[config.mk]
export PLATFORM = ihp-sg13g2
export DESIGN_NAME = axis_demux_flat
export DESIGN_NICKNAME = d
export VERILOG_FILES = /design/src/rtl/axis_demux_if.sv /design/src/rtl/axis_demux.sv /design/src/flat_wrapper.sv
export SDC_FILE = /design/constraint.sdc
export NUM_CORES = 1
export LEC_CHECK = 0
export BUFFER_PORTS_ARGS = -buffer_cell sg13g2_buf_2
export CORE_MARGIN = 20
export CORE_UTILIZATION = 40
export CTS_CLUSTER_SIZE = 6
export DETAILED_ROUTE_END_ITERATION = 6
export HOLD_SLACK_MARGIN = 0.03
export SYNTH_ARGS = -nofsm -noshare
export SYNTH_HDL_FRONTEND = slang
export SYNTH_SLANG_ARGS = --single-unit
[constraint.sdc]
create_clock -name axis_aclk -period 3.3 [get_ports axis_aclk]
set_input_delay 0.66 -clock axis_aclk [delete_from_list [all_inputs] [get_ports axis_aclk]]
set_output_delay 0.66 -clock axis_aclk [all_outputs]
set_load 0.01 [all_outputs]
[src/rtl/axis_demux_if.sv]
// AXI-Stream link carrying a one-bit destination sideband.
interface axis_demux_if #(
   parameter int DATA_WIDTH = 32
);
   logic [DATA_WIDTH-1:0] tdata;
   logic                  tvalid;
   logic                  tready;
   logic                  tlast;
   logic                  tdest;

   modport master (output tdata, tvalid, tlast, tdest, input tready);
   modport slave  (input tdata, tvalid, tlast, tdest, output tready);
endinterface

[src/rtl/axis_demux.sv]
// 1-to-2 AXI-Stream packet demux with a 2-entry elastic buffer and a route locked per packet.
module axis_demux #(
   parameter int DATA_WIDTH = 32,
   parameter int CNT_WIDTH  = 16
) (
   input  logic                 axis_aclk,
   input  logic                 axis_aresetn,
   axis_demux_if.slave          s_axis,
   axis_demux_if.master         m0_axis,
   axis_demux_if.master         m1_axis,
   output logic [CNT_WIDTH-1:0] pkt_cnt0,
   output logic [CNT_WIDTH-1:0] pkt_cnt1
);
   typedef struct packed {
      logic                  dest;
      logic                  last;
      logic [DATA_WIDTH-1:0] data;
   } entry_t;

   typedef enum logic [1:0] {IDLE, P0, P1} state_t;

   state_t     state, state_nxt;
   entry_t     buf_q [2];
   entry_t     head;
   logic       wr_ptr, rd_ptr;
   logic [1:0] count;
   logic       head_vld, accept, deliver, hs0, hs1, beat_dest;

   // Ready depends only on registered occupancy; the reset term keeps it low while held in reset.
   assign s_axis.tready = (count != 2'd2) && axis_aresetn;
   assign accept        = s_axis.tvalid & s_axis.tready;

   assign head     = buf_q[rd_ptr];
   assign head_vld = (count != 2'd0);

   assign m0_axis.tvalid = head_vld & ~head.dest;
   assign m1_axis.tvalid = head_vld &  head.dest;
   assign m0_axis.tdata  = head.data;
   assign m1_axis.tdata  = head.data;
   assign m0_axis.tlast  = head.last;
   assign m1_axis.tlast  = head.last;
   assign m0_axis.tdest  = 1'b0;
   assign m1_axis.tdest  = 1'b1;

   assign hs0     = m0_axis.tvalid & m0_axis.tready;
   assign hs1     = m1_axis.tvalid & m1_axis.tready;
   assign deliver = hs0 | hs1;

   always_comb begin
      state_nxt = state;
      beat_dest = s_axis.tdest;
      case (state)
         P0:      beat_dest = 1'b0;
         P1:      beat_dest = 1'b1;
         default: ;
      endcase
      if (accept) begin
         if (s_axis.tlast)       state_nxt = IDLE;
         else if (state == IDLE) state_nxt = s_axis.tdest ? P1 : P0;
      end
   end

   always_ff @(posedge axis_aclk or negedge axis_aresetn) begin
      if (!axis_aresetn) begin
         state    <= IDLE;
         wr_ptr   <= 1'b0;
         rd_ptr   <= 1'b0;
         count    <= 2'd0;
         pkt_cnt0 <= '0;
         pkt_cnt1 <= '0;
      end else begin
         state <= state_nxt;
         if (accept)  wr_ptr <= ~wr_ptr;
         if (deliver) rd_ptr <= ~rd_ptr;
         case ({accept, deliver})
            2'b10:   count <= count + 2'd1;
            2'b01:   count <= count - 2'd1;
            default: ;
         endcase
         if (hs0 && head.last) pkt_cnt0 <= pkt_cnt0 + 1'b1;
         if (hs1 && head.last) pkt_cnt1 <= pkt_cnt1 + 1'b1;
      end
   end

   // Payload storage needs no reset; occupancy alone decides what is valid.
   always_ff @(posedge axis_aclk) begin
      if (accept) buf_q[wr_ptr] <= '{dest: beat_dest, last: s_axis.tlast, data: s_axis.tdata};
   end
endmodule

[src/flat_wrapper.sv]
// flat-port wrapper written by rule: the top's interface ports become plain ports
module axis_demux_flat 
#(
   parameter int DATA_WIDTH = 32,
   parameter int CNT_WIDTH  = 16
)
  (axis_aclk, axis_aresetn, pkt_cnt0, pkt_cnt1, s_axis_tdata, s_axis_tvalid, s_axis_tlast, s_axis_tdest, s_axis_tready, m0_axis_tdata, m0_axis_tvalid, m0_axis_tlast, m0_axis_tdest, m0_axis_tready, m1_axis_tdata, m1_axis_tvalid, m1_axis_tlast, m1_axis_tdest, m1_axis_tready);
  axis_demux_if #(.DATA_WIDTH(DATA_WIDTH)) s_axis_i ();
  axis_demux_if #(.DATA_WIDTH(DATA_WIDTH)) m0_axis_i ();
  axis_demux_if #(.DATA_WIDTH(DATA_WIDTH)) m1_axis_i ();
  input  logic axis_aclk;
  input  logic axis_aresetn;
  output logic [CNT_WIDTH-1:0] pkt_cnt0;
  output logic [CNT_WIDTH-1:0] pkt_cnt1;
  input wire logic [$bits(s_axis_i.tdata)-1:0] s_axis_tdata;
  input wire logic [$bits(s_axis_i.tvalid)-1:0] s_axis_tvalid;
  input wire logic [$bits(s_axis_i.tlast)-1:0] s_axis_tlast;
  input wire logic [$bits(s_axis_i.tdest)-1:0] s_axis_tdest;
  output wire logic [$bits(s_axis_i.tready)-1:0] s_axis_tready;
  output wire logic [$bits(m0_axis_i.tdata)-1:0] m0_axis_tdata;
  output wire logic [$bits(m0_axis_i.tvalid)-1:0] m0_axis_tvalid;
  output wire logic [$bits(m0_axis_i.tlast)-1:0] m0_axis_tlast;
  output wire logic [$bits(m0_axis_i.tdest)-1:0] m0_axis_tdest;
  input wire logic [$bits(m0_axis_i.tready)-1:0] m0_axis_tready;
  output wire logic [$bits(m1_axis_i.tdata)-1:0] m1_axis_tdata;
  output wire logic [$bits(m1_axis_i.tvalid)-1:0] m1_axis_tvalid;
  output wire logic [$bits(m1_axis_i.tlast)-1:0] m1_axis_tlast;
  output wire logic [$bits(m1_axis_i.tdest)-1:0] m1_axis_tdest;
  input wire logic [$bits(m1_axis_i.tready)-1:0] m1_axis_tready;
  assign s_axis_i.tdata = s_axis_tdata;
  assign s_axis_i.tvalid = s_axis_tvalid;
  assign s_axis_i.tlast = s_axis_tlast;
  assign s_axis_i.tdest = s_axis_tdest;
  assign s_axis_tready = s_axis_i.tready;
  assign m0_axis_tdata = m0_axis_i.tdata;
  assign m0_axis_tvalid = m0_axis_i.tvalid;
  assign m0_axis_tlast = m0_axis_i.tlast;
  assign m0_axis_tdest = m0_axis_i.tdest;
  assign m0_axis_i.tready = m0_axis_tready;
  assign m1_axis_tdata = m1_axis_i.tdata;
  assign m1_axis_tvalid = m1_axis_i.tvalid;
  assign m1_axis_tlast = m1_axis_i.tlast;
  assign m1_axis_tdest = m1_axis_i.tdest;
  assign m1_axis_i.tready = m1_axis_tready;
  axis_demux #(.DATA_WIDTH(DATA_WIDTH), .CNT_WIDTH(CNT_WIDTH)) u_core (.axis_aclk(axis_aclk), .axis_aresetn(axis_aresetn), .s_axis(s_axis_i), .m0_axis(m0_axis_i), .m1_axis(m1_axis_i), .pkt_cnt0(pkt_cnt0), .pkt_cnt1(pkt_cnt1));
endmodule
==> results.md, run 1 <==
* RD Place Congestion at 0.556
* Tcrit/Tclk final at 0.650
* Synth Warn # at 1
* Avg WL per Cell at 27.1 um
* H-tree lvl count at 4
* CP dominant cell by count: buf_1
* Placeable Area at 0.0212 mm^2
* Worst Setup End Kind: output pin
* Fin. max-slew vios at 0
* Post-synthesis simple-gate area fraction at 0.0681
* Placement Cell Area at 0.0102 mm^2
* Antenna Cells at 0
* Failing checks: max-fanout violations
* DP Worst Slack at 1.27 ns
* Yosys reg bits at 106
* GR Util Metal2 at 0.144
* Die Ht at 188 um
* Reg clk slew, reported paths at 0.03 ns
* Row cnt at 38
* Grt ovf at 0
* XOR/XNOR Fraction of Synth Area at 0.0616
* Crit path kind: flop to output pin
* Largest family of logic cells by synthesized area: multiplexers
* CTS tree: built
* GR Util Metal3 at 0.100
* Most Crowded Layer GR: Metal2
* First-pass GRT wire length at 23700 um
* Area growth syn-to-layout at 25.7%
* Critical-path cell list: buf_1, buf_1, mux2_1, buf_2
* Max Cap Viol at 0
* Commonest non-fill, non-tap cell in the layout: buf_2
* Crit Path Max Fanout at 8
* Crit path arrival time at 1.48 ns
* Drt first pass iters at 4
* Vias in the first global route at 3450
* Post-CTS setup buffers at 0
* Setup_tns at 0 ns
* VDD IR max at 3.58 mV
* Slew HR at 0.880
* Compound-gate portion of the synthesized area at 0.00978
* Final HPWL DP at 12400 um
* Latest clock arrival within the worst-skew pair at 0.30 ns
* Synthesized cell area at 0.00872 mm^2
* Initial Utilization at 0.412
* PwrDens at 475 mW/mm^2
* Total wire length at 15500 um
* I/O Pins at 142
* RSZ-0062 raised after global routing: false
* Multiplexer share of the synthesized area at 0.210
* Worst Path Required at 2.64 ns
* Tightest Pin Transition at 0.301 ns
* Netlist cell types at 29
* Port buffer count at 139
* Tap Count at 0
* Via count at 3009
* Initial antenna violation count at 0
* CTS Sinks at 106
* CTS Buf Count at 17
* Count of final setup violators at 0
* Die ar. at 0.0352 mm^2
* Final worst slack at 1.16 ns
* Post-route ant nets at 0
* Worst Hold Class: flop to flop
* Startpoint types: flop
* DR vias/cell at 5.26
* Seq/Total Area, Yosys at 0.596
* Fin. Hold Viols at 0
* Max-fanout violation count at 1
* Max Root-Sink Buffers at 2
* Finished Cell Area at 0.0110 mm^2
* Most frequent cells in the layout: 140 x buf_2, 106 x dfrbpq_1, 100 x mux2_1
* Metal4 Use GR at 0
* Post-CTS sizing at 0
* DR iter-0 viols at 100
* Outcome: finished with violations
* Slowest CP cell: dfrbpq_1
* Die Width at 188 um
* Hold_buf cts at 0
* DRC viols at 0
* Final nets at 607
* Cells after Synth at 373
* Leakage at 715 nW
* Total global routing track utilization at 0.0597
* CTS Root Cell: buf_8
* Layout Skew at 0.0103 ns
* Fmax at 466 MHz
* Syn avg cell area at 23.4 um^2
* Largest net degree at the start of global routing at 17
* Critical Path Max Stage Delay at 0.34 ns
* Share of cells above drive strength 1 at 0.280
* Minimum clock period at 2.14 ns
## path summary, 6_finish.rpt
kind                                                       from                              end  slack [ns]  cells past startpoint
worst min-delay path            u_core.pkt_cnt0[15]$_DFFE_PN0P_  u_core.pkt_cnt0[15]$_DFFE_PN0P_        0.28                      1
min in group asynchronous                          axis_aresetn  u_core.pkt_cnt0[13]$_DFFE_PN0P_        0.60                      1
worst max-delay path                  u_core.rd_ptr$_DFFE_PN0P_                 m0_axis_tdata[0]        1.16                      4
max in group asynchronous                          axis_aresetn      u_core.count[1]$_DFFE_PN0P_        2.16                      3
worst min register to register  u_core.pkt_cnt0[15]$_DFFE_PN0P_  u_core.pkt_cnt0[15]$_DFFE_PN0P_        0.28                      1
worst max register to register      u_core.count[0]$_DFFE_PN0P_    u_core.buf_q[0][20]$_DFFE_PP_        1.70                      6
## metrics by stage
| stage | hold WS, ns | total power [W] | utilization | cells |
|---|---|---|---|---|
| after global routing | 0.292 | 0.00547 | 0.518 | 572 |
| after global placement | 0.267 | 0.00415 | 0.481 | 549 |
| after floorplan | 0.262 | 0.00360 | - | 441 |
| after detailed placement | 0.273 | 0.00417 | 0.481 | 549 |
| final | 0.275 | 0.00521 | 0.518 | 572 |
| after CTS | 0.281 | 0.00529 | 0.518 | 572 |
## worst max-delay path, delay by kind of cell (launching register included)
family,cells,cell delay [ns]
buffers and inverters,3,0.62
multiplexers,1,0.24
flip-flops,1,0.34
## flip-flops by register name (all words and copies together) (netlist names)
name	flops
u_core.buf_q	68
u_core.count	2
u_core.pkt_cnt0	16
u_core.pkt_cnt1	16
u_core.rd_ptr	1
u_core.state	2
u_core.wr_ptr	1
## logic make-up after synthesis
logic type / Yosys count
other: 2
flip-flops: 106
XOR/XNOR: 37
multiplexers: 101
AND/OR/NAND/NOR: 64
buffers and inverters: 54
AO/OA/AOI/OAI: 9
## cell usage after synthesis
master	number	area [um^2]
mux2_2	1	20.0
dfrbpq_1	106	5190
or2_1	1	9.07
nand3_1	13	118
a21oi_1	4	36.3
and3_1	4	50.8
buf_2	9	81.6
nand2b_1	4	36.3
mux2_1	100	1810
tielo	1	7.26
buf_4	1	14.5
xnor2_1	25	363
and2_1	4	36.3
a21o_1	1	12.7
nor4_1	1	10.9
nand4_1	5	54.4
nor2_1	6	43.5
nor3_1	3	27.2
and4_1	3	43.5
nand2_1	15	109
and4_2	1	16.3
buf_1	38	276
xor2_1	12	174
nor2_2	1	10.9
buf_8	3	70.8
inv_1	3	16.3
o21ai_1	4	36.3
nor2b_1	3	27.2
tiehi	1	7.26
## report_power, final
| group | internal [W] | total, W | switching, W |
|---|---|---|---|
| clock network | 0.000731 | 0.00110 | 0.000364 |
| logic | 0.000855 | 0.00150 | 0.000644 |
| registers | 0.00242 | 0.00261 | 0.000195 |
## per-layer routing
metal	wire, um	part of all wire
Metal2	8110	0.52
Metal3	7270	0.47
Metal4	99	0.0064
Metal5	0	0
## area by class of cell
class                           count  area, um^2
Fill cell                        1154       10200
Sequential cell                   106        5190
Multi-Input combinational cell    211        3050
Timing Repair Buffer              159        1410
Clock buffer                       17         749
Tie cell                           70         508
Clock inverter                      6        32.7
Inverter                            3        16.3
Power figures use the tool's default switching activity.
==> inputs of run 2 (changes only) <==
==> constraint.sdc (replaced) <==
create_clock -name axis_aclk -period 2.2 [get_ports axis_aclk]
set_input_delay 0.44 -clock axis_aclk [delete_from_list [all_inputs] [get_ports axis_aclk]]
set_output_delay 0.44 -clock axis_aclk [all_outputs]
set_load 0.01 [all_outputs]
==> run 2 against run 1 <==
Effect of this change: the run still ends with max-fanout violations unresolved; largest power group unchanged; core utilization rose by 0.25 points; critical path depth did not move; combinational power rose by 51%; final cell count rose by 0.87%; register-to-register slack got worse by 1.0 ns; first-iteration DRC count rose by 1.0%; clock-buffer cell count did not move; die area did not move; routed wire length rose by 0.16%; critical path type unchanged; sequential cell count did not move; sequential power rose by 50%; clock skew fell by 0.0045 ns.
==> results.md, run 2 (synthesis results as in run 1) <==
* Outcome: finished with violations (unchanged)
* Failing checks: max-fanout violations (unchanged)
* Most frequent cells in the layout: 141 x buf_2, 106 x dfrbpq_1, 100 x mux2_1 (was 140 x buf_2, 106 x dfrbpq_1, 100 x mux2_1)
* Final nets at 612 (was 607)
* Die ar. at 0.0352 mm^2 (unchanged)
* DP Worst Slack at 0.510 ns (was 1.27 ns)
* Post-Layout Cell Count at 577 (was 572)
* Register with the highest flop count: u_core.buf_q (unchanged)
* DR vias/cell at 5.18 (was 5.26)
* DRC viols at 0 (unchanged)
* Fmax at 536 MHz
* Fill cell count at 1143 (was 1154)
* Area growth syn-to-layout at 26.3% (was 25.7%)
* Metal4 Use GR at 0 (unchanged)
* H-tree lvl count at 4 (unchanged)
* Count of final setup violators at 0 (unchanged)
* Worst Setup End Kind: output pin (unchanged)
* Leakage at 716 nW (was 715 nW)
* Post-CTS setup buffers at 0 (unchanged)
* Startpoint types: flop (unchanged)
* Minimum clock period at 1.87 ns
* CTS Buf Count at 17 (unchanged)
* Max Cap Viol at 0 (unchanged)
* Crit Path Max Fanout at 8 (unchanged)
* Total global routing track utilization at 0.0597 (about the same)
* Slew HR at 0.878 (was 0.880)
* Most Crowded Layer GR: Metal2 (unchanged)
* Antenna Cells at 0 (unchanged)
* Largest net degree at the start of global routing at 17 (unchanged)
* Tap Count at 0 (unchanged)
* Hold_ws at 0.279 ns (was 0.275 ns)
* Crit path kind: flop to output pin (unchanged)
* I/O Pins at 142 (unchanged)
* Critical-path cell list: buf_1, buf_1, mux2_1, buf_2 (unchanged)
* Tcrit/Tclk final at 0.848
* Post-CTS sizing at 0 (unchanged)
* Regs by FF count: u_core.buf_q (68), u_core.pkt_cnt0 (16), u_core.pkt_cnt1 (16) (unchanged)
* Die Width at 188 um (unchanged)
* CTS Root Cell: buf_8 (unchanged)
* Max-fanout violation count at 1 (unchanged)
* Final worst slack at 0.334 ns (was 1.16 ns)
* Post-route ant nets at 0 (unchanged)
* Worst Hold Class: flop to flop (unchanged)
* Crit path arrival time at 1.43 ns (was 1.48 ns)
* RD Place Congestion at 0.555 (was 0.556)
* CP dominant cell by count: buf_1 (unchanged)
* Worst Path Buf+Inv at 3 (unchanged)
* Vias in the first global route at 3430 (was 3450)
* Reg clk slew, reported paths at 0.03 ns (about the same)
* Avg WL per Cell at 26.9 um (was 27.1 um)
* CP top delay family: buffers and inverters (unchanged)
* Setup_tns at 0 ns (unchanged)
* GR Util Metal2 at 0.143 (was 0.144)
* Max reg flops at 68 (unchanged)
* CTS tree: built (unchanged)
* Dpl cells at 554 (was 549)
* Reg2reg path depth at 5 (was 6)
* Initial Utilization at 0.412 (unchanged)
* Initial antenna violation count at 0 (unchanged)
* Port buffer count at 139 (unchanged)
* Layout Skew at 0.00581 ns (was 0.0103 ns)
* Die Ht at 188 um (unchanged)
* Via count at 2990 (was 3009)
* Share of cells above drive strength 1 at 0.282 (was 0.280)
* Fin. max-slew vios at 0 (unchanged)
* Max Root-Sink Buffers at 2 (unchanged)
* Levels on crit path at 4 (unchanged)
* Placeable Area at 0.0212 mm^2 (unchanged)
* Final HPWL DP at 12300 um (was 12400 um)
* Critical Path Max Stage Delay at 0.32 ns (was 0.34 ns)
* Hold_buf cts at 0 (unchanged)
* Total wire length at 15500 um (about the same)
* VDD IR max at 6.07 mV (was 3.58 mV)
* Latest clock arrival within the worst-skew pair at 0.29 ns (was 0.30 ns)
* CTS Sinks at 106 (unchanged)
* GR Util Metal3 at 0.100 (about the same)
* Hold path cells at 1 (unchanged)
* PwrDens at 711 mW/mm^2 (was 475 mW/mm^2)
* Drt first pass iters at 4 (unchanged)
* First-pass GRT wire length at 23700 um (about the same)
* RSZ-0062 raised after global routing: false (unchanged)
* Grt ovf at 0 (unchanged)
* Commonest non-fill, non-tap cell in the layout: buf_2 (unchanged)
* Worst Path Required at 1.76 ns (was 2.64 ns)
* Tightest Pin Transition at 0.307 ns (was 0.301 ns)
* Fin. Hold Viols at 0 (unchanged)
* Row cnt at 38 (unchanged)
* DR iter-0 viols at 101 (was 100)
* Slowest CP cell: dfrbpq_1 (unchanged)
run 2: cell types whose count changed in the layout (fill, tap and decap cells not counted):
| cell | delta |
|---|---|
| buf_1 | +2 |
| buf_4 | +2 |
| buf_2 | +1 |
run 2: final timing paths:
kind	start	end	slack, ns
hold / removal	u_core.pkt_cnt0[15]$_DFFE_PN0P_	u_core.pkt_cnt0[15]$_DFFE_PN0P_	0.28
setup / recovery	u_core.rd_ptr$_DFFE_PN0P_	m1_axis_tdata[3]	0.33
max in group asynchronous	axis_aresetn	u_core.pkt_cnt1[8]$_DFFE_PN0P_	1.28
min in group asynchronous	axis_aresetn	u_core.pkt_cnt0[15]$_DFFE_PN0P_	0.39
setup reg to reg	u_core.rd_ptr$_DFFE_PN0P_	u_core.pkt_cnt0[11]$_DFFE_PN0P_	0.67
hold reg to reg	u_core.pkt_cnt0[15]$_DFFE_PN0P_	u_core.pkt_cnt0[15]$_DFFE_PN0P_	0.28
run 2: final cells by class:
type | count | area (um^2) | share of cell area
clock buffer | 17 | 749 | 0.0681
clock inverter | 6 | 32.7 | 0.00297
inverter | 3 | 16.3 | 0.00148
multi-input combinational | 211 | 3050 | 0.277
sequential | 106 | 5190 | 0.472
tie | 70 | 508 | 0.0461
timing repair buffer | 164 | 1460 | 0.133
run 2: power breakdown:
part,total [W],internal (W),switching [W]
clock network,0.00165,0.00110,0.000551
registers,0.00392,0.00363,0.000295
logic,0.00226,0.00129,0.000965
total,0.00783,0.00601,0.00181
run 2: layer usage:
layer	part of all wire	wire (um)
Metal2	0.53	8210
Metal3	0.47	7260
Metal4	0.0021	33
Metal5	0	0
run 2: worst reg2reg max path, stage by stage, from the launching register on:
cell,delay (ns)
dfrbpq_1,0.32
mux2_1,0.26
nor2_2,0.15
nand3_1,0.31
nor4_1,0.24
xor2_1,0.13
run 2: stage by stage:
| stage | util | power, W | area, um^2 |
|---|---|---|---|
| floorplan | - | 0.00540 | 9210 |
| finish | 0.520 | 0.00783 | 11000 |
| global route | 0.520 | 0.00821 | 11000 |
| detailed placement | 0.483 | 0.00627 | 10200 |
| CTS | 0.520 | 0.00795 | 11000 |
| global placement | 0.483 | 0.00624 | 10200 |
